$ cat src/rtl/game_board_ctrl.sv
// Tic-tac-toe board controller: cursor movement, mark placement, win/draw
// detection and per-player round scores, all outputs registered.
module game_board_ctrl #(
    parameter int SCORE_MAX = 9
) (
    input  logic        clk,
    input  logic        resetButton,
    input  logic        up_pulse,
    input  logic        down_pulse,
    input  logic        left_pulse,
    input  logic        right_pulse,
    input  logic        place_pulse,
    output logic [17:0] board,
    output logic [3:0]  cursor,
    output logic        turn,
    output logic [1:0]  game_state,
    output logic [1:0]  winner,
    output logic [3:0]  x_score,
    output logic [3:0]  o_score,
    output logic [3:0]  move_count
);

    typedef enum logic [1:0] {
        PLAY  = 2'b00,
        CHECK = 2'b01,
        WIN   = 2'b10,
        DRAW  = 2'b11
    } gameStateT;

    localparam logic [3:0] SCORE_CAP = 4'(SCORE_MAX);

    gameStateT   state, stateNext;
    logic [17:0] boardNext;
    logic [3:0]  cursorNext, xScoreNext, oScoreNext, moveCountNext;
    logic [1:0]  winnerNext, lineMark, cursorCol;
    logic        turnNext, startPlayer, startPlayerNext, cellEmpty;

    // Returns the mark owning a complete row, column or diagonal, or 00.
    function automatic logic [1:0] lineWinner(input logic [17:0] b);
        logic [1:0] c [9];
        logic [1:0] found;
        for (int i = 0; i < 9; i++) c[i] = b[2*i +: 2];
        found = 2'b00;
        for (int k = 0; k < 3; k++) begin
            if (c[3*k] != 2'b00 && c[3*k] == c[3*k+1] && c[3*k] == c[3*k+2]) found = c[3*k];
            if (c[k] != 2'b00 && c[k] == c[k+3] && c[k] == c[k+6]) found = c[k];
        end
        if (c[4] != 2'b00 && c[0] == c[4] && c[4] == c[8]) found = c[4];
        if (c[4] != 2'b00 && c[2] == c[4] && c[4] == c[6]) found = c[4];
        return found;
    endfunction

    assign lineMark   = lineWinner(board);
    assign game_state = state;

    always_comb begin
        cursorCol = 2'd2;
        case (cursor)
            4'd0, 4'd3, 4'd6: cursorCol = 2'd0;
            4'd1, 4'd4, 4'd7: cursorCol = 2'd1;
            default:          cursorCol = 2'd2;
        endcase
    end

    always_comb begin
        cellEmpty = 1'b0;
        for (int i = 0; i < 9; i++)
            if (cursor == 4'(i)) cellEmpty = (board[2*i +: 2] == 2'b00);
    end

    always_comb begin
        // NOTE: every next-value gets its hold default first so no path leaves
        // a variable unassigned, which would otherwise infer a latch.
        stateNext       = state;
        boardNext       = board;
        cursorNext      = cursor;
        turnNext        = turn;
        winnerNext      = winner;
        xScoreNext      = x_score;
        oScoreNext      = o_score;
        moveCountNext   = move_count;
        startPlayerNext = startPlayer;

        case (state)
            PLAY: begin
                if (place_pulse) begin
                    if (cellEmpty) begin
                        for (int i = 0; i < 9; i++)
                            if (cursor == 4'(i)) boardNext[2*i +: 2] = turn ? 2'b10 : 2'b01;
                        moveCountNext = move_count + 4'd1;
                        turnNext      = ~turn;
                        stateNext     = CHECK;
                    end
                end else if (up_pulse) begin
                    cursorNext = (cursor >= 4'd3) ? cursor - 4'd3 : cursor + 4'd6;
                end else if (down_pulse) begin
                    cursorNext = (cursor <= 4'd5) ? cursor + 4'd3 : cursor - 4'd6;
                end else if (left_pulse) begin
                    cursorNext = (cursorCol == 2'd0) ? cursor + 4'd2 : cursor - 4'd1;
                end else if (right_pulse) begin
                    cursorNext = (cursorCol == 2'd2) ? cursor - 4'd2 : cursor + 4'd1;
                end
            end
            CHECK: begin
                // A completed line wins even when it is the ninth mark.
                if (lineMark != 2'b00) begin
                    stateNext  = WIN;
                    winnerNext = lineMark;
                    if (lineMark == 2'b01 && x_score < SCORE_CAP) xScoreNext = x_score + 4'd1;
                    if (lineMark == 2'b10 && o_score < SCORE_CAP) oScoreNext = o_score + 4'd1;
                end else if (move_count == 4'd9) begin
                    stateNext  = DRAW;
                    winnerNext = 2'b11;
                end else begin
                    stateNext = PLAY;
                end
            end
            default: begin
                if (place_pulse) begin
                    stateNext       = PLAY;
                    boardNext       = '0;
                    moveCountNext   = 4'd0;
                    winnerNext      = 2'b00;
                    cursorNext      = 4'd4;
                    startPlayerNext = ~startPlayer;
                    turnNext        = ~startPlayer;
                end
            end
        endcase
    end

    always_ff @(posedge clk) begin
        // NOTE: state updates use non-blocking assignments so every flop samples
        // the pre-edge values regardless of statement order.
        if (resetButton) begin
            // NOTE: the board is an 18-bit flop vector rather than a RAM, so it
            // is cleared directly in reset along with the rest of the state.
            state       <= PLAY;
            board       <= '0;
            cursor      <= 4'd4;
            turn        <= 1'b0;
            winner      <= 2'b00;
            x_score     <= 4'd0;
            o_score     <= 4'd0;
            move_count  <= 4'd0;
            startPlayer <= 1'b0;
        end else begin
            state       <= stateNext;
            board       <= boardNext;
            cursor      <= cursorNext;
            turn        <= turnNext;
            winner      <= winnerNext;
            x_score     <= xScoreNext;
            o_score     <= oScoreNext;
            move_count  <= moveCountNext;
            startPlayer <= startPlayerNext;
        end
    end

endmodule

$ cat config.mk
export PLATFORM = ihp-sg13g2
export DESIGN_NAME = game_board_ctrl
export DESIGN_NICKNAME = d
export VERILOG_FILES = /design/src/rtl/game_board_ctrl.sv
export SDC_FILE = /design/constraint.sdc
export NUM_CORES = 1
export LEC_CHECK = 0
export BUFFER_PORTS_ARGS = -buffer_cell sg13g2_buf_1
export CAP_MARGIN = 0
export CELL_PAD_IN_SITES_DETAIL_PLACEMENT = 1
export CELL_PAD_IN_SITES_GLOBAL_PLACEMENT = 1
export CORE_ASPECT_RATIO = 0.8
export CORE_MARGIN = 22
export CORE_UTILIZATION = 45
export CTS_CLUSTER_SIZE = 4
export DETAILED_ROUTE_END_ITERATION = 8
export PLACE_DENSITY = 0.82
export SETUP_SLACK_MARGIN = 0.4
export SKIP_CTS_REPAIR_TIMING = 1
export SLEW_MARGIN = 20
export SYNTH_ARGS = -nofsm -noshare
export SYNTH_HDL_FRONTEND = slang
export SYNTH_SLANG_ARGS = --single-unit
$ cat constraint.sdc
create_clock -name clk -period 1.9 [get_ports clk]
set_input_delay 0.285 -clock clk [delete_from_list [all_inputs] [get_ports clk]]
set_output_delay 0.285 -clock clk [all_outputs]
set_load 0.05 [all_outputs]
==> impl_metrics.sql, run 1 <==
INSERT INTO impl_metrics (metric_group, metric, value, unit) VALUES
('placement', 'gp_routability_congestion', '0.4764', ''),
('floorplan', 'total_die_area', '0.02314', 'sq mm'),
('floorplan', 'top_level_ports', '46', ''),
('critical_path', 'critical_path.n_buffers_inverters', '4', ''),
('finish', 'design.final.nets', '566', ''),
('floorplan', 'rows', '25', ''),
('yosys', 'ys.flop_type', 'sg13g2_dfrbpq_1', ''),
('floorplan', 'die_h', '140.5', 'um'),
('yosys', 'yosys_warnings', '1', ''),
('power_and_ir_drop', 'cellPowerDensity', '433.9', 'mW/mm^2'),
('critical_path', 'worst_setup_ep_type', 'flop', ''),
('grt', 'grt_overflow', '0', ''),
('timing', 'slew_headroom', '82.60', '%'),
('yosys', 'synth_seq_cells', '40', ''),
('timing', 'maxClockFrequency', '576.4', 'MHz'),
('critical_path', 'crit_fanout', '6', ''),
('timing', 'maxSlewViolCount', '0', ''),
('placement', 'hpwl', '10540', 'um'),
('placement', 'place.port_buffers', '45', ''),
('power_and_ir_drop', 'peakVddDrop', '5.531', 'mV'),
('routing', 'detailroute.wirelength.metal3', '6295', 'um'),
('floorplan', 'tap-cell-count', '0', ''),
('yosys', 'synth-seq-area-share', '37.40', '%'),
('timing', 'final-setup-viol-count', '0', ''),
('timing', 'tns', '0', 'ns'),
('routing', 'wl_per_cell', '29.16', 'um'),
('clock_network', 'cts.clk_slew.worst_paths', '0.05', 'ns'),
('yosys', 'postSynthCellCount', '382', ''),
('yosys', 'synth_area_leader_cell', 'sg13g2_dfrbpq_1', ''),
('finish', 'drive_gt1_share', '14.36', '%'),
('worst_hold_path', 'min_delay_path_class', 'flop to flop', ''),
('critical_path', 'critPathRequiredTime', '1.99', 'ns'),
('grt', 'grt_pass1_wl', '21000', 'um'),
('timing', 'timing.final.crit_period', '1.735', 'ns'),
('yosys', 'synth_top_area_cells', 'sg13g2_dfrbpq_1 (37%), sg13g2_o21ai_1 (8.5%), sg13g2_nand2_1 (5.8%), sg13g2_a21oi_1 (4.5%), sg13g2_nor2_1 (4.0%)', ''),
('floorplan', 'initial_core_utilization', '46.02', '%'),
('critical_path', 'worstSetupPathType', 'flop to flop', ''),
('critical_path', 'path_cells', 'buf_8, buf_1, or3_2, a22oi_1, o21ai_1, a22oi_1, o21ai_1, buf_2, inv_1, nand4_1, o21ai_1', ''),
('routing', 'wirelength', '16450', 'um'),
('critical_path', 'worst_setup_path_start_kind', 'flop', ''),
('yosys', 'yosys.cell_count.top_type', 'sg13g2_o21ai_1', ''),
('timing', 'share_of_the_cycle_needed_by_the_critical_path_after_routing', '91.31', '%'),
('timing', 'grt_setup_unrepaired', 'yes', ''),
('critical_path', 'timing.critical_path.max_delay_family', 'compound AO/OA/AOI/OAI gates', ''),
('critical_path', 'max_stage_delay', '0.21', 'ns'),
('timing', 'hold_viol_final', '0', ''),
('routing', 'detail_route.first_pass.iterations', '4', ''),
('critical_path', 'worst_path_most_repeated_cell', 'sg13g2_o21ai_1', ''),
('routing', 'dr_total_vias', '3593', ''),
('clock_network', 'clk_path_buf_depth', '2', ''),
('routing', 'wl_metal2', '9096', 'um'),
('timing', 'finalClockSkew', '0.01110', 'ns'),
('routing', 'metal4RoutedLength', '1028', 'um'),
('critical_path', 'crit_arrival', '1.82', 'ns'),
('grt', 'grt_usage', '7.872', '%'),
('grt', 'maximum_number_of_pins_on_one_net_before_global_route_repair', '9', ''),
('grt', 'antenna_found_initial', '0', ''),
('finish', 'area.growth.synth_to_final', '30.61', '%'),
('floorplan', 'chipWidth', '164.6', 'um'),
('routing', 'drt-vias-per-instance', '6.371', ''),
('timing', 'timing_worst_slew_pin_value', '0.4363', 'ns'),
('status', 'status', 'completed', ''),
('routing', 'antenna_violating_nets_post_route', '0', ''),
('routing', 'drt_first_iter_violations', '337', ''),
('floorplan', 'fp.coreArea', '0.01139', 'sq mm'),
('routing', 'highest-signal-layer', 'Metal5', ''),
('critical_path', 'crit_path_top_delay_cell', 'sg13g2_dfrbpq_2', ''),
('yosys', 'post-synth-top-area-fraction', '37.40', '%'),
('finish', 'final_design_area_no_fill', '0.006844', 'sq mm'),
('yosys', 'post_synth.cell_area_avg', '13.72', 'sq um'),
('routing', 'drc', '0', '');
==> per-stage QoR <==
step           total power [mW]  util, %  setup WS [ns]  std cells  hold WS [ns]
6_report                  2.970    60.11         0.1652        564        0.3221
5_1_grt                   3.102    60.11        0.03233        564        0.3427
4_1_cts                   2.704    53.59         0.1365        501        0.3162
3_5_place_dp              2.278    52.00         0.1504        485        0.3052
3_3_place_gp              2.246    52.00         0.2335        485        0.2994
2_1_floorplan             2.057        -         0.3508        421        0.2851
==> sequential cells by signal, indices dropped and copies added, names as in the netlist <==
register     flops
x_score          4
o_score          4
board           18
move_count       4
turn             1
game_state       2
startPlayer      1
winner           2
cursor           4
==> worst min-delay path, cell delays in order, from the launching register on <==
cell and delay (ns):
sg13g2_dfrbpq_1 0.19, sg13g2_a21oi_1 0.07, sg13g2_nor2_1 0.03
==> routing by layer <==
metal | track usage, % | vias up
Metal1 | - | 1707
Metal2 | 20.99 | 1700
Metal3 | 11.59 | 184
Metal4 | 0 | 2
Metal5 | 0 | -
==> cell type report <==
class                   count  area [sq um]
repair buffers            148          1246
inverters                  13         74.39
clock buffers              16         181.4
tie cells                  40         290.3
multi-input cells         307          3054
fillers                   860          4541
flip-flops and latches     40          1998
==> worst paths after layout <==
| kind | startpoint | end | slack, ns | cells past startpoint |
|---|---|---|---|---|
| setup / recovery | board[9]$_SDFFE_PP0P_ | o_score[0]$_SDFFE_PP0P_ | 0.17 | 11 |
| setup reg to reg | board[9]$_SDFFE_PP0P_ | o_score[0]$_SDFFE_PP0P_ | 0.17 | 11 |
| hold / removal | startPlayer$_SDFFE_PP0P_ | startPlayer$_SDFFE_PP0P_ | 0.32 | 2 |
| hold reg to reg | startPlayer$_SDFFE_PP0P_ | startPlayer$_SDFFE_PP0P_ | 0.32 | 2 |
==> layout by cell type (no fill, tap or decap), types with 8 or more instances in the layout <==
cell type / count
sg13g2_dfrbpq_1: 19
sg13g2_buf_1: 133
sg13g2_nand2_1: 41
sg13g2_nor2b_1: 17
sg13g2_tiehi: 40
sg13g2_dfrbpq_2: 21
sg13g2_nand3_1: 22
sg13g2_a21oi_1: 23
sg13g2_nor2_1: 28
sg13g2_and2_1: 10
sg13g2_buf_8: 8
sg13g2_o21ai_1: 49
sg13g2_buf_4: 12
sg13g2_and3_1: 8
sg13g2_a22oi_1: 13
sg13g2_inv_1: 11
sg13g2_buf_2: 11
sg13g2_or3_1: 10
sg13g2_nor3_1: 14
sg13g2_nand2b_1: 8
==> cells by family after synthesis <==
group                  count (synthesis)  synth area share, %
flip-flops                            40                37.40
multiplexers                           5                1.731
AND/OR/NAND/NOR                      202                35.56
buffers and inverters                 34                6.233
AO/OA/AOI/OAI                         97                18.10
other                                  1               0.1385
XOR/XNOR                               3               0.8311
==> power by group <==
| part | internal [mW] | total [mW] | switching (mW) |
|---|---|---|---|
| logic | 0.440 | 1.16 | 0.722 |
| clock network | 0.215 | 0.432 | 0.217 |
| registers | 1.27 | 1.38 | 0.103 |
No activity file was read; power rests on OpenSTA's default activity.
==> run 2, diff against run 1 <==
--- a/config.mk
+++ b/config.mk
@@ -9,7 +9,6 @@
 export CAP_MARGIN = 0
 export CELL_PAD_IN_SITES_DETAIL_PLACEMENT = 1
 export CELL_PAD_IN_SITES_GLOBAL_PLACEMENT = 1
-export CORE_ASPECT_RATIO = 0.8
 export CORE_MARGIN = 22
 export CORE_UTILIZATION = 45
 export CTS_CLUSTER_SIZE = 4
==> impl_metrics.sql, run 2 (same netlist as run 1, synthesis figures left out) <==
INSERT INTO impl_metrics (metric_group, metric, value, unit) VALUES
('timing', 'tns', '0', 'ns'),
('routing', 'drt_first_iter_violations', '261', ''),
('placement', 'placement.cell_area', '0.005893', 'sq mm'),
('timing', 'maxClockFrequency', '618.5', 'MHz'),
('clock_network', 'cts.htree.levels', '3', ''),
('timing', 'finalClockSkew', '0.01067', 'ns'),
('grt', 'grt.metal3_usage', '10.67', '%'),
('routing', 'dr_total_vias', '3317', ''),
('finish', 'largest_register', 'board', ''),
('clock_network', 'cts-buffers-inserted', '9', ''),
('power_and_ir_drop', 'cellPowerDensity', '437.3', 'mW/mm^2'),
('routing', 'detail_route.first_pass.iterations', '4', ''),
('finish', 'final_design_area_no_fill', '0.006657', 'sq mm'),
('placement', 'place.port_buffers', '45', ''),
('worst_hold_path', 'min_delay_path_class', 'flop to flop', ''),
('critical_path', 'worst_path_most_repeated_cell', 'sg13g2_buf_1', ''),
('status', 'status', 'completed', ''),
('power_and_ir_drop', 'cellLeakagePower', '263.0', 'nW'),
('finish', 'n_antenna_cell', '0', ''),
('clock_network', 'tritoncts_clock_tree', 'done', ''),
('clock_network', 'cts.clk_slew.worst_paths', '0.05', 'ns'),
('finish', 'layout.cells.most_common_list', 'sg13g2_buf_1 (103), sg13g2_o21ai_1 (49), sg13g2_nand2_1 (41), sg13g2_tiehi (40), sg13g2_nor2_1 (27)', ''),
('critical_path', 'crit_fanout', '6', ''),
('finish', 'area.growth.synth_to_final', '27.04', '%'),
('timing', 'maxSlewViolCount', '0', ''),
('power_and_ir_drop', 'peakVddDrop', '3.429', 'mV'),
('critical_path', 'worstReg2RegStart', 'board[9]$_SDFFE_PP0P_', ''),
('finish', 'layout.cells.most_common', 'sg13g2_buf_1', ''),
('critical_path', 'crit_arrival', '1.73', 'ns'),
('clock_network', 'clk_path_buf_depth', '2', ''),
('grt', 'grt_pass1_wl', '20340', 'um'),
('critical_path', 'worst_setup_ep_type', 'flop', ''),
('placement', 'dp_worst_setup_slack', '0.1629', 'ns'),
('critical_path', 'timing.critical_path.max_delay_family', 'simple AND/OR/NAND/NOR gates', ''),
('timing', 'slew_headroom', '83.29', '%'),
('routing', 'drt-vias-per-instance', '6.143', ''),
('grt', 'grt_usage', '7.524', '%'),
('timing', 'timing_worst_slew_pin_value', '0.4191', 'ns'),
('critical_path', 'worst_setup_path_start_kind', 'flop', ''),
('finish', 'final_util', '58.50', '%'),
('timing', 'fanout_violations', '0', ''),
('finish', 'drive_gt1_share', '14.81', '%'),
('placement', 'hpwl', '10200', 'um'),
('critical_path', 'critPathRequiredTime', '2.01', 'ns'),
('floorplan', 'top_level_ports', '46', ''),
('critical_path', 'worstSetupPathType', 'flop to flop', ''),
('floorplan', 'chipWidth', '151.9', 'um'),
('grt', 'gr-max-usage-layer', 'Metal2', ''),
('timing', 'grt_setup_unrepaired', 'yes', ''),
('floorplan', 'fp.coreArea', '0.01138', 'sq mm'),
('flow_run', 'max_cap_viol_count', '0', ''),
('finish', 'design.final.nets', '542', ''),
('grt', 'first_global_vias', '3111', ''),
('clock_network', 'clock-sinks', '40', ''),
('floorplan', 'rows', '28', ''),
('critical_path', 'path_cells', 'buf_1, or3_2, a22oi_1, buf_1, or2_1, and2_1, o21ai_1, buf_2, a21oi_2, and4_1, mux2_1', ''),
('critical_path', 'cp-startpoint', 'board[9]$_SDFFE_PP0P_', ''),
('floorplan', 'initial_core_utilization', '46.05', '%'),
('critical_path', 'crit_path_top_delay_cell', 'sg13g2_dfrbpq_2', ''),
('floorplan', 'die_h', '151.9', 'um'),
('timing', 'timing.final.crit_period', '1.617', 'ns'),
('worst_hold_path', 'worst_hold_startpoint', 'startPlayer$_SDFFE_PP0P_', ''),
('critical_path', 'critical_path.n_buffers_inverters', '3', ''),
('timing', 'share_of_the_cycle_needed_by_the_critical_path_after_routing', '85.09', '%'),
('routing', 'antenna_violating_nets_post_route', '0', ''),
('clock_network', 'clock_latency', '0.23', 'ns'),
('grt', 'antenna_found_initial', '0', ''),
('routing', 'wl_per_cell', '26.15', 'um'),
('floorplan', 'total_die_area', '0.02308', 'sq mm'),
('clock_network', 'cts_root_buffer', 'sg13g2_buf_4', ''),
('placement', 'gp_routability_congestion', '0.5037', ''),
('critical_path', 'max_stage_delay', '0.22', 'ns'),
('timing', 'hold_viol_final', '0', ''),
('floorplan', 'tap-cell-count', '0', ''),
('grt', 'maximum_number_of_pins_on_one_net_before_global_route_repair', '9', ''),
('grt', 'grtUsagemetal2', '20.67', '%'),
('grt', 'grt.metal4_usage', '0', '%'),
('routing', 'drc', '0', ''),
('timing', 'final-setup-viol-count', '0', ''),
('timing', 'setup_slack', '0.2833', 'ns'),
('routing', 'wirelength', '14120', 'um'),
('grt', 'grt_overflow', '0', ''),
('finish', 'largest_reg_flops', '18', '');
[run 2: changes by cell type in the layout (fill, tap and decap cells not counted), moves of 2 or more]
| cell | delta |
|---|---|
| sg13g2_nor3_2 | -5 |
| sg13g2_buf_8 | +2 |
| sg13g2_buf_1 | -30 |
| sg13g2_nor3_1 | +5 |
| sg13g2_buf_2 | +4 |
[run 2: where the power goes]
part | switching, mW | total (mW) | internal, mW
clock network | 0.210 | 0.426 | 0.215
logic | 0.681 | 1.12 | 0.441
registers | 0.0906 | 1.36 | 1.27
total | 0.982 | 2.91 | 1.93
[run 2: routing by layer]
| metal | vias to the layer above | part of all wire (%) | wire length (um) |
|---|---|---|---|
| Metal1 | 1655 | - | - |
| Metal4 | 0 | 6.0 | 847 |
| Metal5 | - | 0 | 0 |
| Metal3 | 129 | 39 | 5479 |
| Metal2 | 1533 | 55 | 7793 |
[run 2: worst paths after layout]
kind	endpoint	slack, ns	cells after the start
max	x_score[2]$_SDFFE_PP0P_	0.28	11
min	startPlayer$_SDFFE_PP0P_	0.32	2
max reg2reg	x_score[2]$_SDFFE_PP0P_	0.28	11
min reg2reg	startPlayer$_SDFFE_PP0P_	0.32	2
[run 2: worst min-delay path: cells and delay by family, from the launching register on]
| kind | cells | cell delay (ns) |
|---|---|---|
| AND/OR/NAND/NOR | 1 | 0.03 |
| AO/OA/AOI/OAI | 1 | 0.07 |
| flip-flops | 1 | 0.19 |
[run 2: final cells by class]
| type | count | area, sq um |
|---|---|---|
| Multi-Input combinational cell | 307 | 3001 |
| Timing Repair Buffer | 124 | 1112 |
| Tie cell | 40 | 290.3 |
| Fill cell | 864 | 4723 |
| Sequential cell | 40 | 1998 |
| Clock buffer | 16 | 181.4 |
| Inverter | 13 | 74.39 |
[run 2: through the flow]
step	hold WS (ns)	instances	power, mW
4_1_cts	0.3177	497	2.688
3_5_place_dp	0.3041	481	2.266
6_report	0.3173	540	2.911
3_3_place_gp	0.2974	481	2.243
2_1_floorplan	0.2851	421	2.057
5_1_grt	0.3326	540	3.058
==> run 3, diff against run 2 <==
--- a/config.mk
+++ b/config.mk
@@ -14,7 +14,7 @@
 export CTS_CLUSTER_SIZE = 4
 export DETAILED_ROUTE_END_ITERATION = 8
 export PLACE_DENSITY = 0.82
-export SETUP_SLACK_MARGIN = 0.4
+export SETUP_SLACK_MARGIN = 0.05
 export SKIP_CTS_REPAIR_TIMING = 1
 export SLEW_MARGIN = 20
 export SYNTH_ARGS = -nofsm -noshare
==> impl_metrics.sql, run 3 (same netlist as run 1, synthesis figures left out) <==
INSERT INTO impl_metrics (metric_group, metric, value, unit) VALUES
('critical_path', 'worstSetupPathType', 'flop to flop', ''),
('clock_network', 'cts.clk_slew.worst_paths', '0.04', 'ns'),
('power_and_ir_drop', 'design_power_total', '2.639', 'mW'),
('power_and_ir_drop', 'peakVddDrop', '4.847', 'mV'),
('routing', 'dr_total_vias', '3117', ''),
('timing', 'timing.final.crit_period', '1.768', 'ns'),
('power_and_ir_drop', 'power_frac_clock', '14.0', '%'),
('timing', 'grt_setup_unrepaired', 'no', ''),
('routing', 'drt-vias-per-instance', '6.222', ''),
('finish', 'n_antenna_cell', '0', ''),
('timing', 'timing_worst_slew_pin_value', '0.4190', 'ns'),
('timing', 'fanout_violations', '0', ''),
('placement', 'hpwl', '10410', 'um'),
('grt', 'maximum_number_of_pins_on_one_net_before_global_route_repair', '9', ''),
('finish', 'layout.cells.most_common_list', 'sg13g2_buf_1 (90), sg13g2_o21ai_1 (49), sg13g2_nand2_1 (42), sg13g2_dfrbpq_1 (40), sg13g2_tiehi (40)', ''),
('routing', 'drt_first_iter_violations', '198', ''),
('clock_network', 'clk_path_buf_depth', '2', ''),
('clock_network', 'cts-buffers-inserted', '9', ''),
('power_and_ir_drop', 'net-switching-power', '0.8994', 'mW'),
('grt', 'grt_pass1_wl', '20940', 'um'),
('power_and_ir_drop', 'cellLeakagePower', '294.2', 'nW'),
('timing', 'tns', '0', 'ns'),
('clock_network', 'cts.htree.levels', '3', ''),
('placement', 'place.port_buffers', '45', ''),
('critical_path', 'worst_setup_ep_type', 'flop', ''),
('status', 'status', 'completed', ''),
('finish', 'largest_register', 'board', ''),
('power_and_ir_drop', 'power_frac_comb', '34.7', '%'),
('finish', 'footprint_of_the_multi_input_gates', '0.002947', 'sq mm'),
('floorplan', 'rows', '28', ''),
('timing', 'maxClockFrequency', '565.7', 'MHz'),
('floorplan', 'tap-cell-count', '0', ''),
('critical_path', 'critPathRequiredTime', '2.01', 'ns'),
('finish', 'design.final.nets', '510', ''),
('placement', 'gp_routability_congestion', '0.4962', ''),
('power_and_ir_drop', 'cellPowerDensity', '434.9', 'mW/mm^2'),
('floorplan', 'total_die_area', '0.02308', 'sq mm'),
('floorplan', 'chipWidth', '151.9', 'um'),
('routing', 'wirelength', '13030', 'um'),
('timing', 'slew_headroom', '83.29', '%'),
('routing', 'antenna_violating_nets_post_route', '0', ''),
('critical_path', 'crit_path_top_delay_cell', 'sg13g2_dfrbpq_1', ''),
('floorplan', 'fp.coreArea', '0.01138', 'sq mm'),
('clock_network', 'clock-sinks', '40', ''),
('critical_path', 'critical_path.n_buffers_inverters', '2', ''),
('timing', 'share_of_the_cycle_needed_by_the_critical_path_after_routing', '93.04', '%'),
('power_and_ir_drop', 'power_frac_seq', '51.4', '%'),
('critical_path', 'timing.critical_path.max_delay_family', 'compound AO/OA/AOI/OAI gates', ''),
('timing', 'hold_viol_final', '0', ''),
('finish', 'filler_cell_count', '880', ''),
('finish', 'largest_reg_flops', '18', ''),
('power_and_ir_drop', 'power_switching_share', '34.08', '%'),
('floorplan', 'top_level_ports', '46', ''),
('finish', 'drive_gt1_share', '4.192', '%'),
('critical_path', 'crit_arrival', '1.87', 'ns'),
('critical_path', 'worst_setup_path_start_kind', 'flop', ''),
('floorplan', 'die_h', '151.9', 'um'),
('grt', 'antenna_found_initial', '0', ''),
('flow_run', 'max_cap_viol_count', '0', ''),
('routing', 'drc', '0', ''),
('clock_network', 'clock_latency', '0.22', 'ns'),
('critical_path', 'crit_fanout', '7', ''),
('finish', 'seq_area', '0.001960', 'sq mm'),
('finish', 'area.growth.synth_to_final', '15.82', '%'),
('worst_hold_path', 'min_delay_path_class', 'flop to flop', ''),
('routing', 'wl_per_cell', '26.01', 'um'),
('routing', 'detail_route.first_pass.iterations', '4', ''),
('floorplan', 'initial_core_utilization', '46.05', '%'),
('clock_network', 'tritoncts_clock_tree', 'done', ''),
('timing', 'maxSlewViolCount', '0', ''),
('clock_network', 'cts_root_buffer', 'sg13g2_buf_4', ''),
('timing', 'finalClockSkew', '0.004855', 'ns'),
('finish', 'layout.cells.most_common', 'sg13g2_buf_1', ''),
('power_and_ir_drop', 'internal-power', '1.740', 'mW'),
('grt', 'grt_overflow', '0', ''),
('timing', 'final-setup-viol-count', '0', ''),
('grt', 'first_global_vias', '3196', ''),
('grt', 'grt_usage', '7.720', '%'),
('critical_path', 'path_cells', 'buf_2, and3_1, o21ai_1, and3_1, a221oi_1, o21ai_1, buf_1, a21oi_2, and4_1, mux2_1', ''),
('critical_path', 'max_stage_delay', '0.26', 'ns');
-- run 3: final timing paths --
| check | depth (start not counted) | slack [ns] | start | endpoint |
|---|---|---|---|---|
| worst max-delay path | 10 | 0.13 | board[8]$_SDFFE_PP0P_ | x_score[2]$_SDFFE_PP0P_ |
| worst min-delay path | 2 | 0.33 | o_score[3]$_SDFFE_PP0P_ | o_score[3]$_SDFFE_PP0P_ |
| worst max register to register | 10 | 0.13 | board[8]$_SDFFE_PP0P_ | x_score[2]$_SDFFE_PP0P_ |
| worst min register to register | 2 | 0.33 | o_score[3]$_SDFFE_PP0P_ | o_score[3]$_SDFFE_PP0P_ |
-- run 3: layer usage --
metal	global-route usage (%)	wire length (um)	vias to the layer above
Metal2	21.40	7588	1460
Metal5	0	10	-
Metal4	0.09860	347	3
Metal3	10.73	5085	71
Metal1	-	-	1583
-- run 3: final cells by class --
type                    instances  area share [%]
inverters                      13           1.166
flip-flops and latches         40           32.29
multi-input cells             307           48.55
repair buffers                 92           11.06
tie cells                      40           4.783
clock buffers                   9           2.152
-- run 3: worst register-to-register path: stages, from the launching register on --
cell,delay (ns)
sg13g2_dfrbpq_1,0.26
sg13g2_buf_2,0.16
sg13g2_and3_1,0.13
sg13g2_o21ai_1,0.08
sg13g2_and3_1,0.11
sg13g2_a221oi_1,0.14
sg13g2_o21ai_1,0.21
sg13g2_buf_1,0.12
sg13g2_a21oi_2,0.10
sg13g2_and4_1,0.18
sg13g2_mux2_1,0.16
-- run 3: power groups by stage --
stage | sequential [mW] | clock (mW) | combinational (mW)
2_1_floorplan | 1.48 | 0 | 0.568
5_1_grt | 1.37 | 0.405 | 0.997
3_5_place_dp | 1.37 | 0 | 0.891
4_1_cts | 1.36 | 0.375 | 0.898
3_3_place_gp | 1.37 | 0 | 0.866
6_report | 1.36 | 0.368 | 0.915
-- run 3: per-stage QoR --
step                      hold WS [ns]  cells  worst slack [ns]  area (sq um)  util [%]
after floorplan                 0.2851    421            0.2068          5523         -
after global placement          0.3046    487            0.2226          5902     51.87
after detailed placement        0.3238    487            0.1645          5902     51.87
after CTS                       0.3343    496           0.09348          6033     53.01
after global routing            0.3556    501           0.05175          6069     53.33
final                           0.3326    501            0.1322          6069     53.33
